[config.mk]
export PLATFORM = asap7
export DESIGN_NAME = riscv_test_monitor
export DESIGN_NICKNAME = d
export VERILOG_FILES = /design/src/rtl/riscv_test_monitor.sv
export SDC_FILE = /design/constraint.sdc
export NUM_CORES = 1
export LEC_CHECK = 0
export ABC_CLOCK_PERIOD_IN_PS = 1250
export BUFFER_PORTS_ARGS = -buffer_cell BUFx3_ASAP7_75t_R
export CORE_UTILIZATION = 55
export CORNER = TC
export CTS_BUF_LIST = BUFx2_ASAP7_75t_R
export CTS_CLUSTER_SIZE = 24
export DETAILED_ROUTE_END_ITERATION = 6
export PLACE_DENSITY = 0.95
export SYNTH_ARGS = -nofsm -noshare
export SYNTH_HDL_FRONTEND = slang
export SYNTH_SLANG_ARGS = --single-unit
[constraint.sdc]
# times in ps, capacitances in fF
create_clock -name clk -period 1250 [get_ports clk]
set_input_delay 250 -clock clk [delete_from_list [all_inputs] [get_ports clk]]
set_output_delay 250 -clock clk [all_outputs]
set_load 1 [all_outputs]
[src/rtl/riscv_test_monitor.sv]
// End-of-test monitor for riscv-tests programs: PC/gp or tohost verdicts, cycle count, timeout.
// Self-loop hang detection is built only when TEST_MON_STALL_EN is defined.
module riscv_test_monitor #(
  parameter int unsigned     XLEN        = 32,
  parameter int unsigned     MODE        = 0,
  parameter logic [XLEN-1:0] PASS_PC     = 32'h44,
  parameter logic [XLEN-1:0] TOHOST_ADDR = 32'h1000,
  parameter int unsigned     TIMEOUT     = 5000,
  parameter int unsigned     STALL_LIMIT = 64,
  parameter int unsigned     CNT_W       = 32
) (
  input  logic             clk,
  input  logic             rst,
  input  logic             start,
  input  logic             retire_valid,
  input  logic [XLEN-1:0]  retire_pc,
  input  logic [XLEN-1:0]  gp_value,
  input  logic             mem_we,
  input  logic [XLEN-1:0]  mem_addr,
  input  logic [XLEN-1:0]  mem_wdata,
  output logic [2:0]       state,
  output logic             done,
  output logic             done_pulse,
  output logic             pass,
  output logic [XLEN-2:0]  fail_code,
  output logic [CNT_W-1:0] cycles
);

  typedef enum logic [2:0] {
    ST_IDLE    = 3'd0,
    ST_RUN     = 3'd1,
    ST_PASS    = 3'd2,
    ST_FAIL    = 3'd3,
    ST_TIMEOUT = 3'd4,
    ST_HANG    = 3'd5
  } state_e;

  localparam logic [CNT_W-1:0] TIMEOUT_C = CNT_W'(TIMEOUT);

  if (TIMEOUT == 0 || STALL_LIMIT == 0) begin : g_cfg_check
    $error("riscv_test_monitor: TIMEOUT and STALL_LIMIT must be non-zero");
  end

  state_e           state_q, state_d;
  logic [CNT_W-1:0] cycles_q, cycles_d, cycles_inc;
  logic [XLEN-2:0]  fail_code_q, fail_code_d;
  logic             done_pulse_q, done_pulse_d;
  logic             in_run;
  logic             end_hit, end_pass, end_fail;
  logic [XLEN-1:0]  end_val;
  logic             hang_hit, tmo_hit;

  assign in_run = (state_q == ST_RUN);

  // End event: retire at PASS_PC (verdict in gp) or an odd store to tohost.
  always_comb begin
    end_hit = 1'b0;
    end_val = '0;
    if (MODE == 0) begin
      end_hit = retire_valid && (retire_pc == PASS_PC);
      end_val = gp_value;
    end else begin
      end_hit = mem_we && (mem_addr == TOHOST_ADDR) && mem_wdata[0];
      end_val = mem_wdata;
    end
  end

  assign end_pass = end_hit && (end_val == XLEN'(1));
  assign end_fail = end_hit && !end_pass;

  assign cycles_inc = (cycles_q == '1) ? cycles_q : cycles_q + CNT_W'(1);
  assign tmo_hit    = (cycles_inc >= TIMEOUT_C);

`ifdef TEST_MON_STALL_EN
  localparam int unsigned   SW        = $clog2(STALL_LIMIT + 1);
  localparam logic [SW-1:0] STALL_MAX = SW'(STALL_LIMIT);

  logic [SW-1:0]   stall_q, stall_d;
  logic [XLEN-1:0] last_pc_q, last_pc_d;

  always_comb begin
    stall_d   = stall_q;
    last_pc_d = last_pc_q;
    if (start) begin
      stall_d   = '0;
      last_pc_d = '0;
    end else if (in_run && retire_valid) begin
      last_pc_d = retire_pc;
      if (retire_pc != last_pc_q) begin
        stall_d = SW'(1);
      end else if (stall_q != STALL_MAX) begin
        stall_d = stall_q + SW'(1);
      end
    end
  end

  assign hang_hit = in_run && retire_valid && (stall_d == STALL_MAX);

  always_ff @(posedge clk or negedge rst) begin
    if (!rst) begin
      stall_q   <= '0;
      last_pc_q <= '0;
    end else begin
      stall_q   <= stall_d;
      last_pc_q <= last_pc_d;
    end
  end
`else
  assign hang_hit = 1'b0;
`endif

  always_ff @(posedge clk or negedge rst) begin
    if (!rst) begin
      state_q <= ST_IDLE;
    end else begin
      state_q <= state_d;
    end
  end

  // start outranks every verdict; terminal states only leave on start.
  always_comb begin
    state_d = state_q;
    case (state_q)
      ST_IDLE: begin
        if (start) state_d = ST_RUN;
      end
      ST_RUN: begin
        if (start)         state_d = ST_RUN;
        else if (end_pass) state_d = ST_PASS;
        else if (end_fail) state_d = ST_FAIL;
        else if (hang_hit) state_d = ST_HANG;
        else if (tmo_hit)  state_d = ST_TIMEOUT;
      end
      default: begin
        if (start) state_d = ST_RUN;
      end
    endcase
  end

  always_comb begin
    cycles_d     = cycles_q;
    fail_code_d  = fail_code_q;
    done_pulse_d = 1'b0;
    if (start) begin
      cycles_d    = '0;
      fail_code_d = '0;
    end else if (in_run) begin
      cycles_d     = cycles_inc;
      if (end_fail) fail_code_d = end_val[XLEN-1:1];
      done_pulse_d = (state_d != ST_RUN);
    end
  end

  always_ff @(posedge clk or negedge rst) begin
    if (!rst) begin
      cycles_q     <= '0;
      fail_code_q  <= '0;
      done_pulse_q <= 1'b0;
    end else begin
      cycles_q     <= cycles_d;
      fail_code_q  <= fail_code_d;
      done_pulse_q <= done_pulse_d;
    end
  end

  always_comb begin
    state = state_q;
    done  = 1'b0;
    pass  = 1'b0;
    case (state_q)
      ST_PASS: begin
        done = 1'b1;
        pass = 1'b1;
      end
      ST_FAIL, ST_TIMEOUT, ST_HANG: done = 1'b1;
      default: ;
    endcase
  end

  assign done_pulse = done_pulse_q;
  assign fail_code  = fail_code_q;
  assign cycles     = cycles_q;

endmodule

; Yosys cells after proc, flatten, opt, wreduce, memory -nomap -nowiden
; Cells that the tools add are included.
[totals]
word_cells = 39
output_inout_bits = 69
inputBits = 133
regBits = 67
[classes]
mux = 16
n_eq_ne = 9
reduce_logical = 8
n_lt_le_gt_ge = 1
n_addsub = 1
[op_table]
columns = cell, n
row1 = 32-bit 2-to-1 mux, 3
row2 = 31-bit 2-to-1 mux, 3
row3 = 32-bit by 1-bit adder with 32-bit output (second input constant), 1
row4 = 32-bit by 1-bit equality test with 1-bit output (second input constant), 1
row5 = 32-bit equality test (second input constant), 1
row6 = 32-bit by 7-bit equality test with 1-bit output (second input constant), 1
row7 = 32-bit by 13-bit >= comparator with 1-bit output (second input constant), 1
row8 = 3-bit 2-to-1 mux, 6
row9 = 3-bit by 2-bit equality test with 1-bit output (second input constant), 2
row10 = 3-bit equality test (second input constant), 2
row11 = 1-bit 2-to-1 mux, 4
row12 = 2-bit nonzero test, 2
row13 = 4-bit OR reduction, 1
row14 = 3-bit by 1-bit equality test with 1-bit output (second input constant), 1
row15 = 1-bit logical AND, 3
row16 = 3-bit by 1-bit != test with 1-bit output (second input constant), 1
row17 = 2-bit AND reduction, 1
row18 = 1-bit zero test, 1

; Longest topological paths before layout
; Gate-level depths: netlist of the first run.
[logic_depth]
depth_word = 12
ltp_mapped = 12
mapped_depth_nobuf = 9

; Worst setup path before layout of the first run
; OpenSTA, ideal clock, no wires.
[synth_path]
path_kind = input to register
from = input port retire_pc[12]
to = register fail_code_q[10] (netlist: fail_code[10])
setup_time_ps = 19.6
required_time_ps = 1230.4
setup_slack_ps = 658.7
path_buffers = 2
cell_stages = 9
arrival_ps = 571.7
cell_sequence = OR4x1 OR5x1 OR4x1 OR5x1 OR3x1 BUFx2 BUFx2 NAND2x1 OA211x2
[synth_between]
elab_chain_cells = 7
[synth_lines]
columns = element, line_no
row1 = "start, declared", 16  ; input logic [XLEN-1:0] retire_pc,
row2 = 32-bit by 7-bit equality test with 1-bit output *, 60  ; end_hit = retire_valid && (retire_pc == PASS_PC);
row3 = 1-bit logical AND *, 60
row4 = 1-bit logical AND, 68  ; assign end_pass = end_hit && (end_val == XLEN'(1));
row5 = 1-bit zero test, 69  ; assign end_fail = end_hit && !end_pass;
row6 = 1-bit logical AND *, 69
row7 = 2-bit nonzero test (no source line) *, --
row8 = 2-bit AND reduction (no source line) *, --
row9 = "end signal, assigned", 161  ; fail_code_q <= fail_code_d;
row10 = "end, declared", 46  ; logic [XLEN-2:0] fail_code_q, fail_code_d;
; Mark *: on every way between the ends. The rest lies on a longest branch, timed or not.
; A chain may end at the register's enable or synchronous reset.

; Worst setup path after layout of the first run
[layout_path]
from = input port retire_pc[12]
to = register fail_code_q[1] (netlist: fail_code[1])
; The elaborated chain is that of the path after synthesis.

==> reports/metrics.yaml, run 1 <==
timing:
  fin_ws_ps: 652
  drv_slew: 0
  rsz0062_at_grt: "no"
  fin_crit_sh: 0.479
  slew_headroom: 0.320
  fmax_ghz: 1.67
  worstMarginPinSlew_ps: 218
  finalSetupTns_ps: 0
  final_hold_viol_count: 0
  fin_crit_ps: 598
  whs_ps: 70.6
  fin_skew_ps: 6.53
  setup_violations: 0
floorplanning:
  die_h_um: 12.4
  rows: 38
  io_pins: 202
  die_area_um2: 155
  die_width_um: 12.4
  start_util: 0.563
  core_um2: 106
route:
  m2_length_um: 434
  antenna_left: 0
  m4WireLength_um: 210
  drc: 0
  wl_m3_um: 704
  drtIter0Drc: 154
  wl_per_cell_um: 1.99
  vias_per_cell: 6.99
  top_layer_used: "M5"
  wl_um: 1420
  drtPass1Iterations: 3
  dr_total_vias: 4978
global_routing:
  grt_pass1_wl_um: 2200
  grt_max_degree: 68
  grt_usage: 0.110
  overflow: 0
  grt_pass1_vias: 4795
critical_path:
  cp.depth: 9
  critPathLaunch: "retire_pc[12]"
  end_kind: "flip-flop"
  required_ps: 1294
  crit_type: "in -> reg"
  cp_top_family: "simple AND/OR/NAND/NOR gates"
  cp_cell_sequence: "BUFx3, OR4x1, OR5x1, OR4x1, OR5x1, OR3x1, BUFx3, NAND2x1, OA211x2"
  cp.arrival_ps: 642
  critPathBufInv: 2
  rrSetupSlack_ps: 739
  start_kind: "primary input"
  rr_worst_depth: 9
  cp_max_fo: 62
  critPathCapture: "fail_code[1]"
  cpMaxStageDelayCell: "BUFx3"
  r2r-start: "cycles[11]"
  r2r-end: "state[2]"
  cpPeakStageDelay_ps: 69
final_layout:
  layout_commonest_cell: "BUFx3"
  drive_above_1_share: 0.368
  antenna_cells: 0
  area_growth_pct: 26.6
  instances_no_fill: 712
  final_nets: 764
  final_cell_mix: "BUFx3, INVx1, DFFASRHQNx1, TIEHIx1, OA211x2"
  fill_cells: 577
cts:
  cts_max_level: 3
  cts_tree: "built"
  cts.sinks: 67
  cts_hold_buf: 0
  post_cts.repair.setup_buffers: 0
  cts_resized: 0
  cts-buffers-inserted: 9
  cts_root_buffer: "BUFx2"
  clock_path_buffers: 2
  clock_latency_ps: 64
  clkSlewWorstSetupHoldPaths_ps: 32
place:
  place_ws_ps: 590
  hpwl_um: 1070
  gp_congestion: 0.572
  placedCellCount: 696
  io_buffers: 136
hold_path:
  hold_path.startpoint: "cycles[28]"
  holdPathStages: 1
  hold_path.class: "reg -> reg"
power_and_ir_drop:
  p_leak_uw: 0.0630
  vdd_drop_max_mv: 0.900
  p_per_area_mw_per_mm2: 2070
run_status:
  status: "completed"
job:
  maxCapViolCount: 0
synth:
  yosys_register_bits: 67
  synth_warnings: 1
  synth_area_um2: 59.9
  ys_types: 31
  synthCells: 447
  avgSynthCellArea_um2: 0.134
  ys_seq_area_frac: 0.424
==> Yosys cell counts <==
| master | n | share of area |
|---|---|---|
| OR4x2 | 1 | 0.0019 |
| AOI21x1 | 3 | 0.0058 |
| BUFx2 | 29 | 0.035 |
| OR4x1 | 32 | 0.055 |
| OA31x2 | 1 | 0.0037 |
| XOR2x2 | 1 | 0.0027 |
| OR2x2 | 8 | 0.012 |
| XNOR2x1 | 1 | 0.0029 |
| INVx1 | 75 | 0.055 |
| AOI221x1 | 1 | 0.0034 |
| AND3x1 | 16 | 0.023 |
| OAI21x1 | 17 | 0.033 |
| AOI211x1 | 3 | 0.0088 |
| XNOR2x2 | 11 | 0.029 |
| OR5x1 | 14 | 0.027 |
| NAND3x1 | 1 | 0.0027 |
| AO22x1 | 2 | 0.0044 |
| BUFx3 | 2 | 0.0029 |
| AO21x1 | 12 | 0.018 |
| TIEHIx1 | 1 | 0.00073 |
| NAND2x1 | 43 | 0.063 |
| OR3x1 | 28 | 0.041 |
| AO221x1 | 5 | 0.012 |
| OA21x2 | 7 | 0.012 |
| BUFx6f | 1 | 0.0024 |
| DFFASRHQNx1 | 67 | 0.42 |
| OA211x2 | 45 | 0.088 |
| NOR3x1 | 1 | 0.0027 |
| AND4x1 | 2 | 0.0034 |
| AND2x2 | 5 | 0.0073 |
| NOR2x1 | 12 | 0.018 |
==> through the flow <==
stage	total power (µW)	area, µm²	utilization
4_1_cts	157	75.8	0.713
2_1_floorplan	105	62.8	-
5_1_grt	163	75.8	0.713
3_5_place_dp	125	74.7	0.702
3_3_place_gp	124	74.7	0.702
6_report	157	75.8	0.713
==> cells by family (layout without fill, tap and decap cells) <==
| family | after synthesis | after routing | share of synthesized area |
|---|---|---|---|
| other | 1 | 67 | 0.000730 |
| AOI/OAI and AO/OA | 96 | 96 | 0.188 |
| buffers and inverters | 107 | 230 | 0.0954 |
| DFF | 67 | 67 | 0.424 |
| and+or+nand+nor | 163 | 163 | 0.256 |
| xor gates and xnor gates | 13 | 13 | 0.0351 |
==> registers in the layout, summed over array words and instances, names as in the netlist <==
name,flops
state,3
done_pulse,1
cycles,32
fail_code,31
==> worst min-delay path by stage <==
stage	slack, ps	endpoint
after floorplan	67	cycles[28]
after global placement	71	cycles[28]
after detailed placement	73	cycles[28]
after CTS	71	cycles[28]
after global routing	75	cycles[28]
final	71	cycles[28]
==> layer usage <==
layer | up-vias | track usage
M2 | 2612 | 0.240
M4 | 90 | 0.0321
M6 | 0 | 0
M3 | 423 | 0.229
M1 | 1853 | -
M7 | - | 0
M5 | 0 | 0.0392
==> where the power goes <==
group	switching [µW]	internal, µW	total [µW]
combinational	35.6	32.9	68.6
clock	22.8	9.48	32.3
sequential	8.91	47.1	56.0
total	67.3	89.5	157
==> cell type report <==
class                           count  area (µm²)  area share
Clock buffer                       10       0.729     0.00961
Clock inverter                      6       0.394     0.00519
Inverter                           75        3.28      0.0433
Multi-Input combinational cell    272        28.7       0.379
Sequential cell                    67        25.4       0.335
Tap cell                           76        2.22      0.0292
Tie cell                           67        2.93      0.0386
Timing Repair Buffer              139        12.2       0.160
==> worst reg2reg max path: cells and delay by family, from the launching register on <==
family / cells / stage delay, ps
flip-flops: 1 / 93
AO/OA/AOI/OAI: 1 / 23
XOR/XNOR: 1 / 29
AND/OR/NAND/NOR: 7 / 364
Power figures use the tool's default switching activity.
==> inputs of run 2 (changes only) <==
- ABC_CLOCK_PERIOD_IN_PS: 1250 -> 617
- CORE_UTILIZATION: 55 -> 51
- PLACE_DENSITY: 0.95 -> 0.94
- clock period: 1250 -> 617 ps (I/O delays scaled with it)
==> reports/metrics.yaml, run 2 (synthesis gave the netlist of run 1 again) <==
timing:
  fmax_ghz: 1.95
  fin_skew_ps: 6.61
  drv_slew: 0
  slew_headroom: 0.353
  setup_violations: 0
  final_hold_viol_count: 0
  rsz0062_at_grt: "no"
  finalSetupTns_ps: 0
  worstMarginPinSlew_ps: 207
  fin_crit_sh: 0.832
  fin_ws_ps: 104
  fin_crit_ps: 513
critical_path:
  cp_top_family: "simple AND/OR/NAND/NOR gates"
  end_kind: "flip-flop"
  critPathBufInv: 0
  cpMostUsedCell: "OR4x1"
  required_ps: 678
  cpMaxStageDelayCell: "DFFASRHQNx1"
  start_kind: "flip-flop"
  cp_max_fo: 8
  cp_cell_sequence: "OR4x1, OR4x1, OR4x2, XNOR2x1, OR5x1, OR5x1, OR4x1, AND3x1, OA21x2"
  cpPeakStageDelay_ps: 91
  cp.arrival_ps: 574
  crit_type: "reg -> reg"
power_and_ir_drop:
  vdd_drop_max_mv: 2.06
  clkPwrFrac: 0.209
  power_frac_seq: 0.357
  intPower_uw: 182
  power_frac_comb: 0.435
  p_per_area_mw_per_mm2: 4200
  totalPowerFinal_uw: 319
  power_switching_uw: 138
  swShare: 0.431
  p_leak_uw: 0.0633
place:
  placedCellCount: 698
  hpwl_um: 1120
  place_ws_ps: 112
  io_buffers: 136
  gp_congestion: 0.538
job:
  maxCapViolCount: 0
global_routing:
  grt_pass1_vias: 4842
  grt_usage: 0.107
  overflow: 0
  grt_pass1_wl_um: 2320
  grt_max_degree: 68
final_layout:
  instances_no_fill: 714
  largest_reg_flops: 32
  final_cell_mix: "BUFx3, INVx1, DFFASRHQNx1, TIEHIx1, OA211x2"
  antenna_cells: 0
  fill_cells: 583
  layout_commonest_cell: "BUFx3"
  multi_input_area_um2: 28.7
  seqCellArea_um2: 25.4
  drive_above_1_share: 0.368
  area_growth_pct: 26.9
  final_nets: 764
floorplanning:
  start_util: 0.527
  core_um2: 114
  die_width_um: 12.8
  rows: 39
  die_h_um: 12.8
  io_pins: 202
  die_area_um2: 165
cts:
  cts-buffers-inserted: 9
  clock_path_buffers: 2
  cts.sinks: 67
  cts_resized: 0
  post_cts.repair.setup_buffers: 0
  cts_max_level: 3
  cts_hold_buf: 0
  clock_latency_ps: 66
  clkSlewWorstSetupHoldPaths_ps: 35
  cts_tree: "built"
  cts_root_buffer: "BUFx2"
hold_path:
  hold_path.class: "reg -> reg"
route:
  wl_um: 1470
  vias_per_cell: 7.16
  dr_total_vias: 5115
  drtPass1Iterations: 4
  antenna_left: 0
  wl_per_cell_um: 2.05
  drc: 0
  drtIter0Drc: 196
run_status:
  status: "completed"
-- run 2: stage by stage --
stage / hold slack (ps) / instance area, µm² / util
finish: 70.0 / 76.0 / 0.668
detailed placement: 71.8 / 74.8 / 0.658
global placement: 71.1 / 74.8 / 0.658
CTS: 69.3 / 76.0 / 0.668
floorplan: 67.1 / 62.8 / -
global route: 68.4 / 76.0 / 0.668
-- run 2: area by class of cell --
type                            count  area share
Clock inverter                      6     0.00537
Sequential cell                    67       0.334
Tap cell                           78      0.0299
Tie cell                           67      0.0386
Multi-Input combinational cell    272       0.378
Inverter                           75      0.0432
Timing Repair Buffer              139       0.161
Clock buffer                       10     0.00960
-- run 2: power groups by stage --
stage | Combinational (µW) | Sequential [µW] | Clock (µW)
floorplan | 103 | 110 | 0
global placement | 136 | 116 | 0
detailed placement | 138 | 116 | 0
CTS | 138 | 113 | 67.1
global route | 145 | 115 | 71.9
finish | 139 | 114 | 66.7
-- run 2: final timing paths --
check,from,endpoint,slack (ps),cells after the start
worst max-delay path,cycles[11],state[2],104,9
worst min-delay path,cycles[28],cycles[28],70,1
worst max register to register,cycles[11],state[2],104,9
worst min register to register,cycles[28],cycles[28],70,1
max in group asynchronous,rst,cycles[16],482,1
min in group asynchronous,rst,fail_code[3],86,1
-- run 2: routing by layer --
layer | share of wire | global-route usage | routed length (µm)
M7 | 0 | 0 | 0
M6 | 0 | 0 | 0
M5 | 0.052 | 0.0414 | 76
M4 | 0.13 | 0.0304 | 195
M3 | 0.50 | 0.216 | 728
M2 | 0.32 | 0.240 | 466
==> inputs of run 3 (changes only) <==
- ABC_CLOCK_PERIOD_IN_PS: 617 -> 450
- CORE_UTILIZATION: 51 -> 46
- PLACE_DENSITY: 0.94 -> 0.9
- clock period: 617 -> 450 ps (I/O delays scaled with it)
==> reports/metrics.yaml, run 3 (synthesis gave the netlist of run 1 again) <==
global_routing:
  overflow: 0
  grt_usage: 0.0986
  grt_max_degree: 68
  grt_pass1_wl_um: 2310
  grt_pass1_vias: 4889
floorplanning:
  core_um2: 126
  die_area_um2: 180
  die_h_um: 13.4
  rows: 41
  die_width_um: 13.4
  io_pins: 202
  start_util: 0.477
final_layout:
  fill_cells: 661
  antenna_cells: 0
  largest_reg_flops: 32
  layout_commonest_cell: "BUFx3"
  final_area_um2: 80.0
  drive_above_1_share: 0.412
  area_growth_pct: 33.6
  instances_no_fill: 760
  final_cell_mix: "BUFx3, INVx1, DFFASRHQNx1, TIEHIx1, OA211x2"
  final_nets: 806
critical_path:
  cpPeakStageDelay_ps: 71
  cpMaxStageDelayCell: "OR5x1"
  required_ps: 512
  cp.arrival_ps: 516
  start_kind: "flip-flop"
  cpMostUsedCell: "OR5x1"
  cp_max_fo: 7
  crit_type: "reg -> reg"
  end_kind: "flip-flop"
  cp_cell_sequence: "OR5x1, OR3x2, OR3x1, AO22x2, OR5x1, OR5x1, OR4x1, AND3x1, OA21x2"
power_and_ir_drop:
  vdd_drop_max_mv: 1.96
  p_leak_uw: 0.0717
  p_per_area_mw_per_mm2: 5780
cts:
  clock_latency_ps: 65
  cts.sinks: 67
  cts-buffers-inserted: 9
  cts_root_buffer: "BUFx2"
  cts_max_level: 3
  cts_hold_buf: 0
  clock_path_buffers: 2
  clkSlewWorstSetupHoldPaths_ps: 35
  cts_tree: "built"
place:
  io_buffers: 136
  gp_congestion: 0.553
  hpwl_um: 1140
  placed_area_um2: 78.2
  placedCellCount: 738
timing:
  fin_crit_ps: 454
  worstMarginPinSlew_ps: 210
  fin_skew_ps: 5.89
  fin_crit_sh: 1.01
  fin_ws_ps: -4.11
  final_hold_viol_count: 0
  setup_violations: 2
  fmax_ghz: 2.20
  slew_headroom: 0.343
  drv_slew: 0
  rsz0062_at_grt: "yes"
route:
  wl_per_cell_um: 1.94
  antenna_left: 0
  dr_total_vias: 5173
  drc: 0
  wl_um: 1480
  vias_per_cell: 6.81
  drtIter0Drc: 129
  drtPass1Iterations: 4
job:
  maxCapViolCount: 0
run_status:
  violations: "setup timing"
  status: "complete, but fails checks"
hold_path:
  hold_path.class: "in -> reg"
[run 3: per-layer routing]
layer,vias up,GRT usage,share of wire,wire length [µm]
M1,1936,-,-,-
M2,2730,0.221,0.34,496
M3,423,0.197,0.49,716
M4,80,0.0288,0.12,181
M5,2,0.0384,0.054,80
M6,2,0,0,0
M7,-,0,0,0
[run 3: cell type report]
cell class	instances	area, µm²	area share
clock buffers	11	0.802	0.0100
clock inverters	5	0.365	0.00456
inverters	75	3.28	0.0410
multi-input cells	272	28.9	0.361
flip-flops and latches	67	25.4	0.318
well taps	82	2.39	0.0299
tie cells	67	2.93	0.0366
repair buffers	181	16.0	0.199
[run 3: final timing paths]
check | cells after the start | slack [ps] | start | to
max in group asynchronous | 1 | 344 | rst | cycles[16]
hold reg to reg | 2 | 73 | cycles[28] | cycles[28]
min in group asynchronous | 1 | 55 | rst | fail_code[1]
setup reg to reg | 9 | -4 | cycles[4] | state[2]
hold / removal | 2 | 41 | start | cycles[17]
setup / recovery | 9 | -4 | cycles[4] | state[2]
[run 3: report_power, final]
part	switching, µW	leakage, µW	internal (µW)
Sequential	11.2	0.00965	131
Combinational	117	0.0609	111
Clock	63.9	0.00113	28.4
[run 3: critical path, delay by kind of cell (launching register included)]
kind,cells,cell delay [ps]
compound gates,2,54
flops,1,68
simple gates,7,326
[run 3: through the flow]
step	setup TNS (ps)	setup WS, ps	power, µW	utilization	hold slack, ps
6_report	-7.26	-4.11	462	0.637	41.4
5_1_grt	-20.6	-8.68	482	0.637	34.2
4_1_cts	0	2.42	461	0.632	39.7
3_5_place_dp	0	4.69	371	0.623	75.3
3_3_place_gp	0	6.95	368	0.623	74.5
2_1_floorplan	0	0.184	292	-	67.1
[run 3: timing repair]
| item | CTS | global route |
|---|---|---|
| setup buffers | 0 | 6 |
| pin swaps | 0 | 13 |
| resized for setup | 1 | 2 |
| endpoints found under the setup margin | 3 | 3 |
